<file path="config.mk">
export PLATFORM = asap7
export DESIGN_NAME = controle_cronometro
export DESIGN_NICKNAME = d
export VERILOG_FILES = /design/src/rtl/controle_cronometro.sv
export SDC_FILE = /design/constraint.sdc
export NUM_CORES = 1
export LEC_CHECK = 0
export BUFFER_PORTS_ARGS = -buffer_cell BUFx2_ASAP7_75t_R
export CAP_MARGIN = 20
export CORE_MARGIN = 0.75
export CORE_UTILIZATION = 35
export CORNER = BC
export CTS_CLUSTER_SIZE = 14
export DETAILED_ROUTE_END_ITERATION = 12
export GPL_ROUTABILITY_DRIVEN = 0
export GPL_TIMING_DRIVEN = 0
export SLEW_MARGIN = 10
export SYNTH_ARGS = -nofsm -noshare
export SYNTH_HDL_FRONTEND = slang
export SYNTH_SLANG_ARGS = --single-unit
</file>
<file path="constraint.sdc">
# times in ps, capacitances in fF
create_clock -name clk -period 200 [get_ports clk]
set_input_delay 10 -clock clk [delete_from_list [all_inputs] [get_ports clk]]
set_output_delay 10 -clock clk [all_outputs]
set_load 2 [all_outputs]
</file>
<file path="src/rtl/controle_cronometro.sv">
// Stopwatch run/stop/lap/clear controller: button synchronizers, tenth-of-second
// time base, seconds/tenths counters and display-freeze control for the decoder.
//
// state    | meaning
// ZERADO   | cleared, counters and prescaler at zero, waiting for start
// CONTANDO | counting, display follows live time
// VOLTA    | counting, display frozen at lap value (enable low)
// PARADO   | stopped, counters and prescaler hold, display shows stopped time
module controle_cronometro #(
  parameter int TICKS_POR_DECIMO = 5_000_000
) (
  input  logic       clk,
  input  logic       rst_n,
  input  logic       btn_inicia,
  input  logic       btn_zera,
  input  logic       btn_volta,
  output logic [9:0] seg,
  output logic [3:0] dec,
  output logic       enable,
  output logic [1:0] estado,
  output logic       estouro
);

  localparam int PW = (TICKS_POR_DECIMO > 1) ? $clog2(TICKS_POR_DECIMO) : 1;
  localparam logic [PW-1:0] PRE_MAX = PW'(TICKS_POR_DECIMO - 1);

  typedef enum logic [1:0] {
    ZERADO   = 2'b00,
    CONTANDO = 2'b01,
    VOLTA    = 2'b10,
    PARADO   = 2'b11
  } estado_t;

  estado_t st;
  logic [PW-1:0] pre;

  // bit order for all button vectors: {volta, zera, inicia}
  logic [2:0] sync1, sync2, prev, ev;
  logic [1:0] aquec;
  logic       tick;

  // Events stay blocked until the synchronizer holds real samples, so a
  // button held through reset release never looks like a fresh press.
  always_ff @(posedge clk or negedge rst_n) begin
    if (!rst_n) begin
      sync1 <= '0;
      sync2 <= '0;
      prev  <= '0;
      ev    <= '0;
      aquec <= '0;
    end else begin
      sync1 <= {btn_volta, btn_zera, btn_inicia};
      sync2 <= sync1;
      prev  <= sync2;
      ev    <= (aquec == 2'd3) ? (sync2 & ~prev) : 3'b000;
      if (aquec != 2'd3) aquec <= aquec + 2'd1;
    end
  end

  assign tick = (pre == PRE_MAX) && ((st == CONTANDO) || (st == VOLTA));

  always_ff @(posedge clk or negedge rst_n) begin
    if (!rst_n) begin
      st      <= ZERADO;
      pre     <= '0;
      seg     <= '0;
      dec     <= '0;
      enable  <= 1'b1;
      estouro <= 1'b0;
    end else begin
      estouro <= 1'b0;

      if ((st == CONTANDO) || (st == VOLTA))
        pre <= (pre == PRE_MAX) ? '0 : pre + 1'b1;

      if (tick) begin
        if (dec == 4'd9) begin
          dec <= 4'd0;
          if (seg == 10'd999) begin
            seg     <= 10'd0;
            estouro <= 1'b1;
          end else begin
            seg <= seg + 10'd1;
          end
        end else begin
          dec <= dec + 4'd1;
        end
      end

      // Inicia is valid in every state, so priority only matters for zera
      // in PARADO and for volta losing to inicia elsewhere.
      case (st)
        ZERADO: begin
          if (ev[0]) begin
            st     <= CONTANDO;
            enable <= 1'b1;
          end
        end
        CONTANDO: begin
          if (ev[0]) begin
            st     <= PARADO;
            enable <= 1'b1;
          end else if (ev[2]) begin
            st     <= VOLTA;
            enable <= 1'b0;
          end
        end
        VOLTA: begin
          if (ev[0]) begin
            st     <= PARADO;
            enable <= 1'b1;
          end else if (ev[2]) begin
            st     <= CONTANDO;
            enable <= 1'b1;
          end
        end
        PARADO: begin
          if (ev[1]) begin
            st     <= ZERADO;
            enable <= 1'b1;
            pre    <= '0;
            seg    <= '0;
            dec    <= '0;
          end else if (ev[0]) begin
            st     <= CONTANDO;
            enable <= 1'b1;
          end
        end
        default: begin
          st     <= ZERADO;
          enable <= 1'b1;
        end
      endcase
    end
  end

  assign estado = st;

endmodule

</file>
<file path="asap7_excerpts/config.mk">
# Some lines of asap7/config.mk
# A value set with ?= is a default, which the design's own settings replace.
export DONT_USE_CELLS          = *x1p*_ASAP7* *xp*_ASAP7*
export DONT_USE_CELLS          += SDF* ICG*
export IO_PLACER_H             ?= M4
export IO_PLACER_V             ?= M5
export MIN_ROUTING_LAYER       ?= M2
export MIN_CLK_ROUTING_LAYER   ?= M4
export MAX_ROUTING_LAYER       ?= M7
</file>
<file path="asap7_excerpts/tech.lef">
# Some lines of asap7/lef/asap7_tech_1x_201209.lef
LAYER M1
  TYPE ROUTING ;
  DIRECTION VERTICAL ;
  PITCH 0.036 ;
  WIDTH 0.018 ;
END M1
LAYER M2
  TYPE ROUTING ;
  DIRECTION HORIZONTAL ;
  WIDTH 0.018 ;
  PITCH 0.045 0.036 ;
END M2
LAYER M3
  TYPE ROUTING ;
  DIRECTION VERTICAL ;
  PITCH 0.036 ;
  WIDTH 0.018 ;
END M3
LAYER M4
  TYPE ROUTING ;
  DIRECTION HORIZONTAL ;
  PITCH 0.048 ;
  WIDTH 0.024 ;
END M4
LAYER M5
  TYPE ROUTING ;
  DIRECTION VERTICAL ;
  PITCH 0.048 ;
  WIDTH 0.024 ;
END M5
LAYER M6
  TYPE ROUTING ;
  DIRECTION HORIZONTAL ;
  PITCH 0.064 ;
  WIDTH 0.032 ;
END M6
LAYER M7
  TYPE ROUTING ;
  DIRECTION VERTICAL ;
  PITCH 0.064 ;
  WIDTH 0.032 ;
  TYPE ROUTING ;
  DIRECTION VERTICAL ;
END M7
# Some lines of asap7/lef/asap7sc7p5t_28_R_1x_220121a.lef
SITE asap7sc7p5t
  CLASS CORE ;
  SIZE 0.054 BY 0.270 ;
END asap7sc7p5t
</file>
<file path="asap7_excerpts/setRC.tcl">
# Some lines of asap7/setRC.tcl
# Resistance in kohm and capacitance in fF, per um of wire. Final timing uses extracted values instead.
set_layer_rc -layer M2 -resistance 4.62311E-02 -capacitance 1.84542E-01
set_layer_rc -layer M3 -resistance 3.63251E-02 -capacitance 1.53955E-01
set_layer_rc -layer M4 -resistance 2.03083E-02 -capacitance 1.89434E-01
set_layer_rc -layer M5 -resistance 1.93005E-02 -capacitance 1.71593E-01
set_layer_rc -layer M6 -resistance 1.18619E-02 -capacitance 1.76146E-01
set_layer_rc -layer M7 -resistance 1.25311E-02 -capacitance 1.47030E-01
set_wire_rc -signal -resistance 3.23151E-02 -capacitance 1.73323E-01
set_wire_rc -clock -resistance 5.13971E-02 -capacitance 1.44549E-01
</file>
<file path="asap7_excerpts/cells.lib">
/* An excerpt, not the whole library; the values are those that the flow read. It holds, for a
   selection of cell families, the type with the most instances after synthesis of the first run. It
   also covers part of the worst setup path after layout of the first run. Some of that path's arcs
   have their delay table, in full. Further tables are examples, with their first few index points
   only. Units and nominal conditions, the same in each file, are given once. Other cells,
   attributes and tables are omitted. */
/* asap7/lib/NLDM/asap7sc7p5t_INVBUF_RVT_FF_nldm_220122.lib.gz */
library (asap7sc7p5t_INVBUF_RVT_FF_nldm_211120) {
  delay_model : table_lookup;
  capacitive_load_unit (1,ff);
  leakage_power_unit : "1pW";
  time_unit : "1ps";
  voltage_unit : "1V";
  nom_temperature : 0;
  nom_voltage : 0.77;
  operating_conditions (PVT_0P77V_0C) {
    process : 1;
    temperature : 0;
    voltage : 0.77;
  }
  lu_table_template (delay_template_7x7_x1) {
    variable_1 : input_net_transition;
    variable_2 : total_output_net_capacitance;
  }
  cell (BUFx6f_ASAP7_75t_R) {
    area : 0.1458;
    pin (Y) {
      direction : output;
      function : "A";
      timing () {
        related_pin : "A";
        timing_sense : positive_unate;
        timing_type : combinational;
        cell_fall (delay_template_7x7_x1) {
          index_1 ("5, 10, 20, 40, 80, 160, 320");
          index_2 ("2.88, 5.76, 11.52, 23.04, 46.08, 92.16, 184.32");
          values ( \
            "11.6621, 13.293, 16.0337, 20.8956, 30.1405, 48.369, 84.7359", \
            "13.3651, 14.9841, 17.745, 22.5971, 31.841, 50.0699, 86.4332", \
            "16.4406, 18.0847, 20.795, 25.6444, 34.9128, 53.1437, 89.5148", \
            "20.8547, 22.59, 25.426, 30.38, 39.6808, 57.9089, 94.2168", \
            "27.0463, 28.9333, 31.9833, 37.1106, 46.4456, 64.7215, 101.006", \
            "35.7222, 37.8226, 41.1084, 46.4533, 55.8543, 74.0139, 110.301", \
            "48.2373, 50.5824, 54.2681, 60.1279, 69.7688, 87.9994, 124.265" \
          );
        }
      }
    }
    pin (A) {
      direction : input;
      capacitance : 1.33316;
    }
  }
  cell (INVx1_ASAP7_75t_R) {
    area : 0.04374;
    leakage_power () {
      value : 32.6162;
    }
    pin (Y) {
      direction : output;
      function : "!A";
    }
    pin (A) {
      direction : input;
      capacitance : 0.683716;
    }
  }
}
/* asap7/lib/NLDM/asap7sc7p5t_SIMPLE_RVT_FF_nldm_211120.lib.gz */
library (asap7sc7p5t_SIMPLE_RVT_FF_nldm_250407) {
  lu_table_template (delay_template_7x7) {
    variable_1 : input_net_transition;
    variable_2 : total_output_net_capacitance;
  }
  cell (AND2x2_ASAP7_75t_R) {
    area : 0.08748;
    pin (Y) {
      direction : output;
      function : "(A * B)";
      timing () {
        related_pin : "B";
        timing_sense : positive_unate;
        timing_type : combinational;
        cell_rise (delay_template_7x7) {
          index_1 ("5, 10, 20, 40, 80, 160, 320");
          index_2 ("1.44, 2.88, 5.76, 11.52, 23.04, 46.08, 92.16");
          values ( \
            "14.5526, 17.064, 21.3821, 29.3052, 44.6323, 75.0805, 135.871", \
            "16.0074, 18.5079, 22.8394, 30.7643, 46.0984, 76.553, 137.348", \
            "18.674, 21.1732, 25.5252, 33.439, 48.7714, 79.2408, 140.036", \
            "22.2, 24.7497, 29.1523, 37.1895, 52.5519, 83.0027, 143.811", \
            "26.787, 29.3834, 33.8191, 41.8233, 57.2419, 87.7866, 148.593", \
            "32.2677, 35.0826, 39.6322, 47.6557, 62.9111, 93.4601, 154.605", \
            "38.3376, 41.5458, 46.4652, 54.6509, 69.957, 100.328, 161.188" \
          );
        }
      }
    }
    pin (A) {
      direction : input;
      capacitance : 0.565527;
    }
    pin (B) {
      direction : input;
      capacitance : 0.577011;
    }
  }
  cell (AND3x1_ASAP7_75t_R) {
    area : 0.08748;
    cell_leakage_power : 64.4823;
    leakage_power () {
      value : 64.4823;
    }
    pin (Y) {
      direction : output;
      function : "(A * B * C)";
    }
    pin (A) {
      direction : input;
      capacitance : 0.653322;
    }
    pin (B) {
      direction : input;
      capacitance : 0.612447;
    }
    pin (C) {
      direction : input;
      capacitance : 0.645417;
    }
  }
}
/* asap7/lib/NLDM/asap7sc7p5t_SEQ_RVT_FF_nldm_220123.lib */
library (asap7sc7p5t_SEQ_RVT_FF_nldm_220123) {
  power_lut_template (passive_power_template_7x1) {
    variable_1 : input_transition_time;
  }
  cell (DFFASRHQNx1_ASAP7_75t_R) {
    area : 0.37908;
    leakage_power () {
      value : 190.671;
    }
    pin (QN) {
      direction : output;
      function : "IQN";
    }
    pin (CLK) {
      direction : input;
      capacitance : 0.503152;
      internal_power () {
        when : "(!D * !RESETN * !SETN * !QN)";
        rise_power (passive_power_template_7x1) {
          index_1 ("5, 10, 20");
          values ( \
            "0.3345, 0.32966, 0.324972" \
          );
        }
      }
    }
    pin (D) {
      direction : input;
      capacitance : 0.623429;
    }
    pin (RESETN) {
      direction : input;
      capacitance : 0.802909;
    }
    pin (SETN) {
      direction : input;
      capacitance : 1.16446;
    }
    ff (IQN,IQNN) {
      clear : "!SETN";
      clocked_on : "CLK";
      next_state : "!D";
      preset : "!RESETN";
    }
  }
}
</file>
# ---- Yosys cells after proc, flatten, opt, wreduce, memory -nomap -nowiden
# Cells that the tools add are included.
dict set report word_totals {
  regBits 55
  input_bits 5
  output_inout_bits 18
  word_cells 62
}
dict set report op_classes {
  n_addsub 4
  n_eq_ne 10
  mux 31
  bitwise_logic 2
  reduce_logical 4
}
# cell count
set ops {}
lappend ops {{$mux W23} 4}
lappend ops {{$mux W10} 5}
lappend ops {{$add A23 B1 Y23 const B} 1}
lappend ops {{$eq A23 B23 Y1 const B} 1}
lappend ops {{$mux W4} 4}
lappend ops {{$mux W2} 6}
lappend ops {{$add A10 B1 Y10 const B} 1}
lappend ops {{$eq A10 B10 Y1 const B} 1}
lappend ops {{$mux W1} 9}
lappend ops {{$pmux W2 S4} 1}
lappend ops {{$eq A2 B2 Y1 const B} 3}
lappend ops {{$ne A3 B3 Y1 const B} 2}
lappend ops {{$add A4 B1 Y4 const B} 1}
lappend ops {{$eq A4 B4 Y1 const B} 1}
lappend ops {{$pmux W1 S4} 1}
lappend ops {{$and A3 B3 Y3} 1}
lappend ops {{$mux W3} 1}
lappend ops {{$not A3 Y3} 1}
lappend ops {{$add A2 B1 Y2 const B} 1}
lappend ops {{$eq A2 B1 Y1 const B} 1}
lappend ops {{$logic_not A2 Y1} 1}
lappend ops {{$ne A2 B2 Y1 const B} 1}
lappend ops {{$reduce_and A2 Y1} 1}
lappend ops {{$logic_and A1 B1 Y1} 1}
lappend ops {{$logic_or A1 B1 Y1} 1}

# ---- Logic depth before layout (Yosys ltp)
# Gate-level depths: netlist of the first run.
dict set report depth {
  word_depth 6
  mapped_depth 7
  depth_no_buf 5
}

# ---- Worst setup path before layout of the first run
# Ideal clock, no wire load.
dict set report synth_path {
  path_kind {register to register}
  startpoint {register st[0] (netlist: estado[0])}
  endpoint {register pre[20]}
  setup_ps 14.6
  t_arrival_ps 212.6
  t_required_ps 185.4
  setup_slack_ps -27.2
  stages_incl_launch_ff 7
  path_buffers 1
  period_less_slack_ps 227.2
  path_cell_list {DFFASRHQNx1 XNOR2x1 OR3x1 BUFx3 OR5x1 XOR2x2 AND2x2}
}
dict set report synth_between {
  elab_chain_cells 5
  elab_cells_between_ends 7
  classes_between {eq/ne: 3; mux: 3; reduce/logical: 1}
}
# element line_no
set synth_lines {}
lappend synth_lines {{start, declared} 34} ;# estado_t st;
lappend synth_lines {{start signal, assigned} 64} ;# st <= ZERADO;
lappend synth_lines {{start signal, assigned} 95} ;# st <= CONTANDO;
lappend synth_lines {{start signal, assigned} 101} ;# st <= PARADO;
lappend synth_lines {{$eq A2 B1 Y1 / $eq A2 B2 Y1 (equally long branches)} 73} ;# if ((st == CONTANDO) || (st == VOLTA))
lappend synth_lines {{$logic_or A1 B1 Y1} 73}
lappend synth_lines {{$mux W23} 73}
lappend synth_lines {{$mux W23} 118} ;# if (ev[1]) begin
lappend synth_lines {{$mux W23 (*)} 92} ;# case (st)
lappend synth_lines {{end signal, assigned} 74} ;# pre <= (pre == PRE_MAX) ? '0 : pre + 1'b1;
lappend synth_lines {{end, declared} 35} ;# logic [PW-1:0] pre;
# Mark *: on every way between the ends. The rest lies on a longest branch, timed or not.
# A chain may end at the register's enable or synchronous reset.

# ---- Worst setup path after layout of the first run
dict set report layout_path {
  startpoint {register pre[2]}
  endpoint {register pre[19]}
}
dict set report layout_between {
  elab_chain_cells 5
  elab_cells_between_ends 6
  classes_between {add/sub: 1; eq/ne: 1; mux: 4}
}
# element line_no
set layout_lines {}
lappend layout_lines {{$add A23 B1 Y23 / $eq A23 B23 Y1 (equally long branches)} 74}
lappend layout_lines {{$mux W23 (*)} 74}
lappend layout_lines {{$mux W23 (*)} 73}
lappend layout_lines {{$mux W23} 118}
lappend layout_lines {{$mux W23 (*)} 92}
# Marks and branches as above.

# ---- The excerpt's cells in the synthesized netlist of the first run
# cell count total_area_um2
set synth_cell_usage {}
lappend synth_cell_usage {DFFASRHQNx1 55 20.849}
lappend synth_cell_usage {INVx1 29 1.268}
lappend synth_cell_usage {AND3x1 19 1.662}
lappend synth_cell_usage {AND2x2 16 1.400}
lappend synth_cell_usage {BUFx6f 2 0.292}
lappend synth_cell_usage {{types not in the excerpt (29)} 146 16.140}
lappend synth_cell_usage {{all cells} 267 41.611}

# ---- Cell delays on the worst setup path of the routed design of the first run
# Loads are pin plus wire capacitance. Wire resistance can move a delay away from a plain table lookup.
dict set report layout_path_start {
  path_kind {register to register}
  launch_clk_at_ps 45.3
}
# cell arc edges wire_delay_in_ps in_slew_ps fanout load_cap_fF arc_delay_ps
set layout_arcs {}
lappend layout_arcs {DFFASRHQNx1 {CLK to QN} {rise to fall} 0.0 24.9 2 1.71 46.9}
lappend layout_arcs {OR4x1 {C to Y} {fall to fall} 0.2 20.9 2 1.64 31.3}
lappend layout_arcs {OR3x2 {B to Y} {fall to fall} 0.2 15.0 4 4.53 31.6}
lappend layout_arcs {BUFx6f {A to Y} {fall to fall} 0.2 19.5 3 2.62 16.0}
lappend layout_arcs {OR5x1 {B to Y} {fall to fall} 0.5 6.2 2 1.85 32.4}
lappend layout_arcs {XOR2x2 {A to Y} {fall to rise} 0.2 18.0 1 0.73 25.7}
lappend layout_arcs {AND2x2 {B to Y} {rise to rise} 0.0 7.1 1 0.70 13.9}
dict set report layout_capture {
  t_arrival_ps 244.5
  t_required_ps 233.8
  setup_slack_ps -10.7
}

==> results of run 1 <==
cells in the mapped netlist (2+ instances only):
library cell / count / share of area (%)
BUFx6f: 2 / 0.70
OR3x1: 16 / 3.4
OR4x1: 10 / 2.5
AND4x2: 2 / 0.56
AO21x1: 7 / 1.5
XOR2x2: 9 / 3.5
AO21x2: 3 / 0.74
OA31x2: 3 / 1.6
AND3x1: 19 / 4.0
AOI21x1: 5 / 1.4
AND2x2: 16 / 3.4
OR5x1: 9 / 2.5
BUFx3: 3 / 0.63
NOR2x1: 14 / 2.9
OA211x2: 6 / 1.7
NAND3x1: 4 / 1.5
XNOR2x2: 5 / 1.9
DFFASRHQNx1: 55 / 50
OA21x2: 5 / 1.2
OR2x2: 3 / 0.63
NOR3x1: 3 / 1.2
OAI21x1: 5 / 1.4
AND5x1: 6 / 1.7
INVx1: 29 / 3.0
NAND2x1: 11 / 2.3
AND4x1: 5 / 1.2
BUFx2: 5 / 0.88
flip-flops by register name, summed over array words and instances, names as in the netlist:
name     count
pre         23
seg         10
dec          4
ev           3
prev         3
sync1        3
sync2        3
aquec        2
estado       2
enable       1
estouro      1
power by group through the flow:
| stage | logic (uW) | registers (uW) | clock network (uW) |
|---|---|---|---|
| final | 327 | 358 | 226 |
| after global routing | 340 | 361 | 241 |
| after CTS | 316 | 354 | 231 |
| after detailed placement | 223 | 373 | 0 |
| after global placement | 221 | 372 | 0 |
| after floorplan | 187 | 369 | 0 |
cell families (layout without fill, tap and decap cells):
| logic type | Yosys count | after routing | synth area share (%) |
|---|---|---|---|
| compound gates | 37 | 37 | 10.7 |
| xor+xnor | 15 | 15 | 5.82 |
| buf+inv | 41 | 132 | 5.57 |
| flops | 55 | 55 | 50.1 |
| other cells | 1 | 55 | 0.105 |
| simple gates | 118 | 118 | 27.8 |
worst paths after layout:
kind                       slack [ps]                  to               start
max                               -11   pre[19]$_DFF_PN0_    pre[2]$_DFF_PN0_
min in group clk                    7  sync1[2]$_DFF_PN0_           btn_volta
max in group asynchronous         135  enable$_DFFE_PN1P_               rst_n
min reg2reg                        31  sync2[2]$_DFF_PN0_  sync1[2]$_DFF_PN0_
max reg2reg                       -11   pre[19]$_DFF_PN0_    pre[2]$_DFF_PN0_
min                                -5    dec[1]$_DFF_PN0_               rst_n
cell type report:
cell class                 instances  area [um2]
fill                             598        61.4
sequential                        55        20.8
multi-input combinational        170        19.4
timing repair buffer              85        7.41
tie                               55        2.41
tap                               80        2.33
inverter                          31        1.41
buffer                             8       0.991
clock inverter                     3       0.525
clock buffer                       5       0.510
layer usage:
layer | GRT usage (%) | share of wire [%] | up-vias
M1 | - | - | 1158
M2 | 13.5 | 38 | 1724
M3 | 13.8 | 54 | 118
M4 | 1.50 | 6.2 | 17
M5 | 1.20 | 1.5 | 0
M6 | 0 | 0 | 0
M7 | 0 | 0 | -
what timing repair did:
action / CTS / global route
endpoints found under the hold margin: 3 / 0
setup endpoints to repair: 33 / 31
gates resized for setup: 15 / 7
pin swaps: 19 / 34
gates cloned: 1 / 1
hold buffers: 12 / 0
setup buffers: 30 / 19
per-stage QoR:
step | setup TNS, ps | power [uW]
floorplan | -377 | 555
detailed placement | -826 | 595
CTS | -139 | 902
global route | -190 | 943
finish | -83.5 | 911
global placement | -836 | 593
==> results.yml, run 1 <==
outcome:
  status: "finished, violations left"
  violations: "hold timing, setup timing"
detailed_routing:
  post_drt_wl_per_cell_um: 1.60
  num_vias: 3017
  drt_iter0_markers: 43
  wl_m3_um: 424
  wl_m2_um: 300
  ant_nets: 0
  drc_errors: 0
  wirelength_um: 787
  first_pass_iters: 4
  viasPerCell: 6.13
  wl_m4_um: 49
yosys:
  yosysWarnings: 1
  syn-cell-area_um2: 41.6
  synth_cells: 267
  seq_area_frac_synth_pct: 50.1
  ys.flop_type: "DFFASRHQNx1"
  synth.avg_cell_area_um2: 0.156
  synth_seq_cells: 55
  yosys.cell_types.count: 34
  async_reset_ff_share_pct: 100
setup_path:
  path_buf_inv: 1
  critPathMaxStageDelay_ps: 47
  worstPathRequired_ps: 234
  cp-end-kind: "flip-flop"
  critical_path_class: "reg -> reg"
  crit_cells: 6
  crit_path_start_kind: "flip-flop"
  crit_path_top_delay_cell: "DFFASRHQNx1"
  cp_top_family: "simple AND/OR/NAND/NOR gates"
  worstRegToRegCells: 6
  path_max_fanout: 4
  cp.arrival_ps: 244
  crit_chain: "OR4x1, OR3x2, BUFx6f, OR5x1, XOR2x2, AND2x2"
timing:
  slew_violations: 0
  final.min_clock_period_ps: 211
  fmax_mhz: 4750
  max_slew_margin_pct: 40.8
  setup_viol: 16
  fin_crit_sh_pct: 105
  fin_ws_ps: -10.7
  hold_violations: 14
  grt_setup_unrepaired: "yes"
  finClkSkew_ps: 4.47
  worst_pin_slew_ps: 190
  timing.hold.ws_ps: -4.59
die:
  die_w_um: 12.4
  die_height_um: 12.4
  rows: 40
  num_io_pins: 23
  fp.coreArea_um2: 117
  dieArea_um2: 154
  start_util_pct: 35.5
placement:
  dp_slack_ps: -39.7
  port_buffers: 22
  place_inst: 423
  dp_hpwl_um: 488
  placed_area_um2: 48.2
final_layout:
  post-route-util_pct: 47.6
  nNetsFinal: 416
  finalNonFillerCells: 492
  layout_common_cells: "DFFASRHQNx1, TIEHIx1, BUFx3, BUFx2, INVx1"
  synthToLayoutAreaGrowth_pct: 34.1
  drive_gt1_share_pct: 39.8
  antennaDiodeCount: 0
  stdcell_area_um2: 55.8
pwr:
  pwr-share-clk_pct: 24.8
  p_sw_uw: 337
  seq_power_share_pct: 39.3
  intPower_uw: 574
  p_leak_uw: 0.0317
  power_density_mw_per_mm2: 16300
  ir_worst_vdd_v: 0.00776
  p_sw_share_pct: 36.9
  power_frac_comb_pct: 35.9
cts:
  clkLatencyLatePin_ps: 47
  clockBufferDepth: 2
  clk_pin_slew_ps: 25
  ctsRootBufferMaster: "BUFx4"
  cts_sinks: 55
  tritoncts: "done"
  cts_buffers: 5
  ctsHtreeMaxLevel: 2
grt:
  grt_first_pass_wirelength_um: 1240
  grt_pass1_vias: 2751
  grt_max_degree: 56
  grt.overflow.total: 0
  grt_usage_pct: 6.21
worst_hold_path:
  hold_path.class: "in -> async"
flow_run:
  maxCapViolCount: 0
(Power assumes the default switching activity.)
==> inputs of run 2 (changes only) <==
--- a/config.mk
+++ b/config.mk
@@ -7,6 +7,7 @@
 export LEC_CHECK = 0
 export BUFFER_PORTS_ARGS = -buffer_cell BUFx2_ASAP7_75t_R
 export CAP_MARGIN = 20
+export CORE_ASPECT_RATIO = 1.1
 export CORE_MARGIN = 0.75
 export CORE_UTILIZATION = 35
 export CORNER = BC
@@ -14,7 +15,9 @@
 export DETAILED_ROUTE_END_ITERATION = 12
 export GPL_ROUTABILITY_DRIVEN = 0
 export GPL_TIMING_DRIVEN = 0
+export PLACE_DENSITY = 0.54
 export SLEW_MARGIN = 10
 export SYNTH_ARGS = -nofsm -noshare
 export SYNTH_HDL_FRONTEND = slang
 export SYNTH_SLANG_ARGS = --single-unit
+export TNS_END_PERCENT = 50
==> run 2 against run 1 <==
  * The flow still finishes with violations (hold timing, setup timing)
  * Count of clock-buffer cells in the layout increased by 1
  * Register-to-register slack got worse by 4 ps
  * Core utilization fell by 1.0 points
  * Die area about the same
  * Sequential cell count unchanged
  * Maximum frequency shrank 1.9%
  * Worst hold slack better by 4.0 ps
  * Setup slack lost 4.1 ps
  * Highest routed layer unchanged
  * Cell area is 1.8% lower
  * Via count shrank 3.4%
==> results.yml, run 2 (synthesis results as in run 1) <==
outcome:
  status: "finished, violations left"
  violations: "hold timing, setup timing"
timing:
  grt_setup_unrepaired: "yes"
  max_slew_margin_pct: 41.4
  finClkSkew_ps: 3.63
  worst_pin_slew_ps: 188
  fmax_mhz: 4650
  fin_crit_sh_pct: 107
  hold_violations: 1
  slew_violations: 0
  fin_ws_ps: -14.8
  final.min_clock_period_ps: 215
  setup_viol: 27
  timing.hold.ws_ps: -0.595
setup_path:
  worstRegToRegCells: 5
  path_buf_inv: 0
  r2r_setup_slack_ps: -15
  endpoint: "pre[19]$_DFF_PN0_"
  crit_path_start_kind: "flip-flop"
  crit_path_top_delay_cell: "DFFASRHQNx1"
  cp_top_family: "simple AND/OR/NAND/NOR gates"
  cp-end-kind: "flip-flop"
  path_common_cell: "OR4x1"
  worst_r2r_endpoint: "pre[19]$_DFF_PN0_"
  critPathMaxStageDelay_ps: 57
  path_max_fanout: 6
  cp.arrival_ps: 247
  r2r_start: "pre[10]$_DFF_PN0_"
  crit_cells: 5
  worstPathRequired_ps: 232
  critical_path_class: "reg -> reg"
  crit_chain: "OR4x1, OR4x1, OR5x1, XOR2x2, AND2x2"
  critical_path.startpoint: "pre[10]$_DFF_PN0_"
grt:
  grt_max_degree: 56
  grt_pass1_vias: 2734
  grt_usage_pct: 6.33
  grt_first_pass_wirelength_um: 1260
  grt.overflow.total: 0
die:
  die_w_um: 11.9
  start_util_pct: 35.4
  fp.coreArea_um2: 118
  die_height_um: 12.9
  rows: 42
  dieArea_um2: 154
  num_io_pins: 23
flow_run:
  maxCapViolCount: 0
detailed_routing:
  drc_errors: 0
  drt_iter0_markers: 67
  post_drt_wl_per_cell_um: 1.57
  wl_m3_um: 399
  wl_m4_um: 45
  wl_m2_um: 302
  first_pass_iters: 2
  ant_nets: 0
  wirelength_um: 765
  num_vias: 2914
  viasPerCell: 6.00
final_layout:
  fill_cells: 626
  layout_common_cells: "DFFASRHQNx1, TIEHIx1, BUFx3, BUFx2, INVx1"
  largest-register: "pre"
  reg_top3: "pre: 23 flops, seg: 10 flops, dec: 4 flops"
  stdcell_area_um2: 54.8
  nNetsFinal: 406
  antennaDiodeCount: 0
  drive_gt1_share_pct: 38.1
  largest_register_ffs: 23
  synthToLayoutAreaGrowth_pct: 31.7
  post-route-util_pct: 46.6
cts:
  cts_sinks: 55
  ctsRootBufferMaster: "BUFx4"
  ctsHtreeMaxLevel: 2
  cts_buffers: 5
  clkLatencyLatePin_ps: 45
  clockBufferDepth: 2
  tritoncts: "done"
  clk_pin_slew_ps: 23
pwr:
  p_leak_uw: 0.0303
  power_density_mw_per_mm2: 16300
  ir_worst_vdd_v: 0.00969
placement:
  port_buffers: 22
  dp_hpwl_um: 496
  dp_slack_ps: -38.5
  placed_area_um2: 48.1
worst_hold_path:
  hold_path.class: "in -> async"
==> run 2: timing repair <==
item,4_1_cts,5_1_grt
pin swaps,28,19
hold buffers,12,0
endpoints found under the hold margin,3,0
setup buffers,28,12
gates resized for setup,19,5
endpoints found under the setup margin,33,31
==> run 2: per-layer routing <==
layer	share of wire, %	global-route usage [%]	up-vias
M7	0	0	-
M2	39	14.0	1657
M4	5.9	1.64	18
M5	2.2	1.79	0
M1	-	-	1138
M3	52	13.4	101
M6	0	0	0
==> run 2: cell type report <==
cell class / instances / area, um2 / area share [%]
flip-flops and latches: 55 / 20.8 / 38.0
multi-input cells: 170 / 19.3 / 35.1
repair buffers: 74 / 6.44 / 11.8
well taps: 84 / 2.45 / 4.47
tie cells: 55 / 2.41 / 4.39
inverters: 31 / 1.41 / 2.58
plain buffers: 9 / 1.11 / 2.02
clock buffers: 6 / 0.685 / 1.25
clock inverters: 2 / 0.190 / 0.346
==> run 2: where the power goes <==
part | internal [uW] | switching [uW]
registers | 325 | 33.7
clock network | 90.7 | 140
logic | 161 | 143
==> run 2: worst register-to-register path, stage by stage (launching register included) <==
cell         delay, ps
DFFASRHQNx1         57
OR4x1               34
OR4x1               36
OR5x1               38
XOR2x2              25
AND2x2              14
==> run 2: worst min-delay path by stage <==
stage	endpoint	cells past startpoint	startpoint
3_3_place_gp	sync1[0]$_DFF_PN0_	1	btn_inicia
5_1_grt	dec[3]$_DFF_PN0_	1	rst_n
3_5_place_dp	sync1[0]$_DFF_PN0_	1	btn_inicia
2_1_floorplan	enable$_DFFE_PN1P_	0	rst_n
4_1_cts	ev[2]$_DFF_PN0_	1	rst_n
6_report	dec[3]$_DFF_PN0_	1	rst_n
==> run 2: metrics by stage <==
| step | power [uW] | TNS, ps | cells | hold WS [ps] |
|---|---|---|---|---|
| final | 894 | -186 | 486 | -0.595 |
| after detailed placement | 593 | -857 | 427 | 11.1 |
| after global routing | 926 | -316 | 486 | 4.37 |
| after floorplan | 555 | -391 | 321 | -15.8 |
| after global placement | 591 | -846 | 427 | 11.1 |
| after CTS | 894 | -134 | 475 | 3.97 |
==> inputs of run 3 (changes only) <==
--- a/config.mk
+++ b/config.mk
@@ -9,13 +9,13 @@
 export CAP_MARGIN = 20
 export CORE_ASPECT_RATIO = 1.1
 export CORE_MARGIN = 0.75
-export CORE_UTILIZATION = 35
+export CORE_UTILIZATION = 54
 export CORNER = BC
 export CTS_CLUSTER_SIZE = 14
 export DETAILED_ROUTE_END_ITERATION = 12
 export GPL_ROUTABILITY_DRIVEN = 0
 export GPL_TIMING_DRIVEN = 0
-export PLACE_DENSITY = 0.54
+export PLACE_DENSITY = 0.76
 export SLEW_MARGIN = 10
 export SYNTH_ARGS = -nofsm -noshare
 export SYNTH_HDL_FRONTEND = slang
==> constraint.sdc (replaced) <==
# times in ps, capacitances in fF
create_clock -name clk -period 182 [get_ports clk]
set_input_delay 9.1 -clock clk [delete_from_list [all_inputs] [get_ports clk]]
set_output_delay 9.1 -clock clk [all_outputs]
set_load 2 [all_outputs]
==> run 3 against run 2 <==
  * Critical endpoint is now pre[22]$_DFF_PN0_
  * Cell area fell by 0.88%
  * Final cell count fell by 3.5%
  * Non-clock buffer count rose by 1
  * Sequential power rose by 10%
  * Sequential share of layout area rose by 0.34 points
  * The run ends with setup timing unresolved
  * Global-route usage rose by 2.8 points
  * Die area fell by 31%
  * Maximum frequency fell by 1.4%
==> results.yml, run 3 (synthesis results as in run 1) <==
outcome:
  status: "finished, violations left"
  violations: "setup timing"
setup_path:
  r2r_setup_slack_ps: -36
  worst_r2r_endpoint: "pre[22]$_DFF_PN0_"
  endpoint: "pre[22]$_DFF_PN0_"
  critical_path_class: "reg -> reg"
  worstRegToRegCells: 6
  crit_path_start_kind: "flip-flop"
  r2r_start: "estado[1]$_DFFE_PN0P_"
  cp.arrival_ps: 250
  path_max_fanout: 8
  critical_path.startpoint: "estado[1]$_DFFE_PN0P_"
  cp-end-kind: "flip-flop"
  worstPathRequired_ps: 214
final_layout:
  antennaDiodeCount: 0
  multi_input_area_um2: 19.4
  reg_top3: "pre: 23 flops, seg: 10 flops, dec: 4 flops"
  finalNonFillerCells: 469
  post-route-util_pct: 73.3
  layout_common_cells: "DFFASRHQNx1, TIEHIx1, BUFx2, BUFx3, INVx1"
  regArea_um2: 20.8
  largest_register_ffs: 23
  drive_gt1_share_pct: 39.0
  synthToLayoutAreaGrowth_pct: 30.6
  largest-register: "pre"
  nNetsFinal: 407
  fill_cells: 369
timing:
  hold_violations: 0
  grt_setup_unrepaired: "yes"
  max_slew_margin_pct: 45.0
  slew_violations: 0
  setup-tns-final_ps: -837
  fin_ws_ps: -35.8
  fin_crit_sh_pct: 120
  worst_pin_slew_ps: 176
  final.min_clock_period_ps: 218
  finClkSkew_ps: 6.17
  setup_viol: 32
  fmax_mhz: 4590
detailed_routing:
  viasPerCell: 6.40
  drc_errors: 0
  drt_iter0_markers: 101
  num_vias: 3002
  post_drt_wl_per_cell_um: 1.64
  first_pass_iters: 4
  ant_nets: 0
  wirelength_um: 770
grt:
  grt_usage_pct: 9.18
  grt_first_pass_wirelength_um: 1280
  grt_pass1_vias: 2841
  grt.overflow.total: 0
  grt_max_degree: 56
placement:
  place_inst: 409
  port_buffers: 22
  dp_hpwl_um: 490
worst_hold_path:
  hold_path.class: "in -> async"
pwr:
  p_leak_uw: 0.0301
  power_density_mw_per_mm2: 17900
  ir_worst_vdd_v: 0.00661
  total_power_uw: 970
cts:
  cts_buffers: 5
  clkLatencyLatePin_ps: 46
  tritoncts: "done"
  cts_sinks: 55
  ctsRootBufferMaster: "BUFx2"
  ctsHtreeMaxLevel: 2
  clockBufferDepth: 2
  clk_pin_slew_ps: 39
die:
  rows: 33
  start_util_pct: 56.2
  num_io_pins: 23
  die_height_um: 10.7
  die_w_um: 9.87
  fp.coreArea_um2: 74.1
  dieArea_um2: 106
flow_run:
  maxCapViolCount: 0
[run 3: changes by cell type in the layout (fill, tap and decap cells not counted), moves of 4 or more]
cell / change
BUFx2: +6
BUFx4: -5
BUFx6f: -5
BUFx3: +4
[run 3: stage by stage]
step | setup WS (ps) | instance area (um2) | hold slack (ps)
6_report | -35.8 | 54.3 | 5.22
5_1_grt | -38.9 | 54.3 | 3.75
4_1_cts | -37.4 | 53.1 | 5.07
3_5_place_dp | -55.7 | 47.6 | 10.2
3_3_place_gp | -54.5 | 47.6 | 10.1
2_1_floorplan | -38.2 | 44.1 | -16.7
[run 3: power breakdown]
| group | leakage, uW | internal, uW | switching [uW] |
|---|---|---|---|
| combinational | 0.0237 | 181 | 165 |
| clock | 0.000545 | 74.3 | 155 |
| sequential | 0.00587 | 357 | 37.4 |
[run 3: how the worst min path moves through the flow]
stage | end | slack, ps | startpoint
after floorplan | enable$_DFFE_PN1P_ | -17 | rst_n
after global placement | sync1[2]$_DFF_PN0_ | 10 | btn_volta
after detailed placement | sync1[1]$_DFF_PN0_ | 10 | btn_zera
after CTS | sync1[1]$_DFF_PN0_ | 5 | btn_zera
after global routing | sync1[0]$_DFF_PN0_ | 4 | btn_inicia
final | aquec[0]$_DFFE_PN0P_ | 5 | rst_n
[run 3: what timing repair did]
| action | in CTS | in global routing |
|---|---|---|
| pin swaps | 25 | 25 |
| hold buffers | 13 | 0 |
| gates resized for setup | 14 | 8 |
| endpoints found under the hold margin | 28 | 0 |
| cloned | 0 | 2 |
| endpoints found under the setup margin | 35 | 35 |
| setup buffers | 29 | 9 |
[run 3: cell type report]
class / instances / share of cell area (%)
Multi-Input combinational cell: 170 / 35.7
Clock inverter: 2 / 0.778
Timing Repair Buffer: 75 / 11.5
Buffer: 9 / 2.04
Clock buffer: 6 / 0.993
Tap cell: 66 / 3.54
Inverter: 31 / 2.63
Tie cell: 55 / 4.43
Sequential cell: 55 / 38.4
[run 3: metal layers]
layer	vias up	GRT usage, %	part of all wire, %	wire length [um]
M7	-	0	0	0
M6	0	0	0	0
M5	0	2.28	1.9	15
M4	24	2.00	6.5	50
M3	165	20.5	56	431
M2	1672	19.7	35	272
M1	1141	-	-	-
[run 3: worst max-delay path, stage by stage (launching register included)]
cell and delay, ps:
DFFASRHQNx1 55, XNOR2x1 26, OR3x2 31, BUFx6f 17, OR5x1 33, XOR2x2 25, AND2x2 14
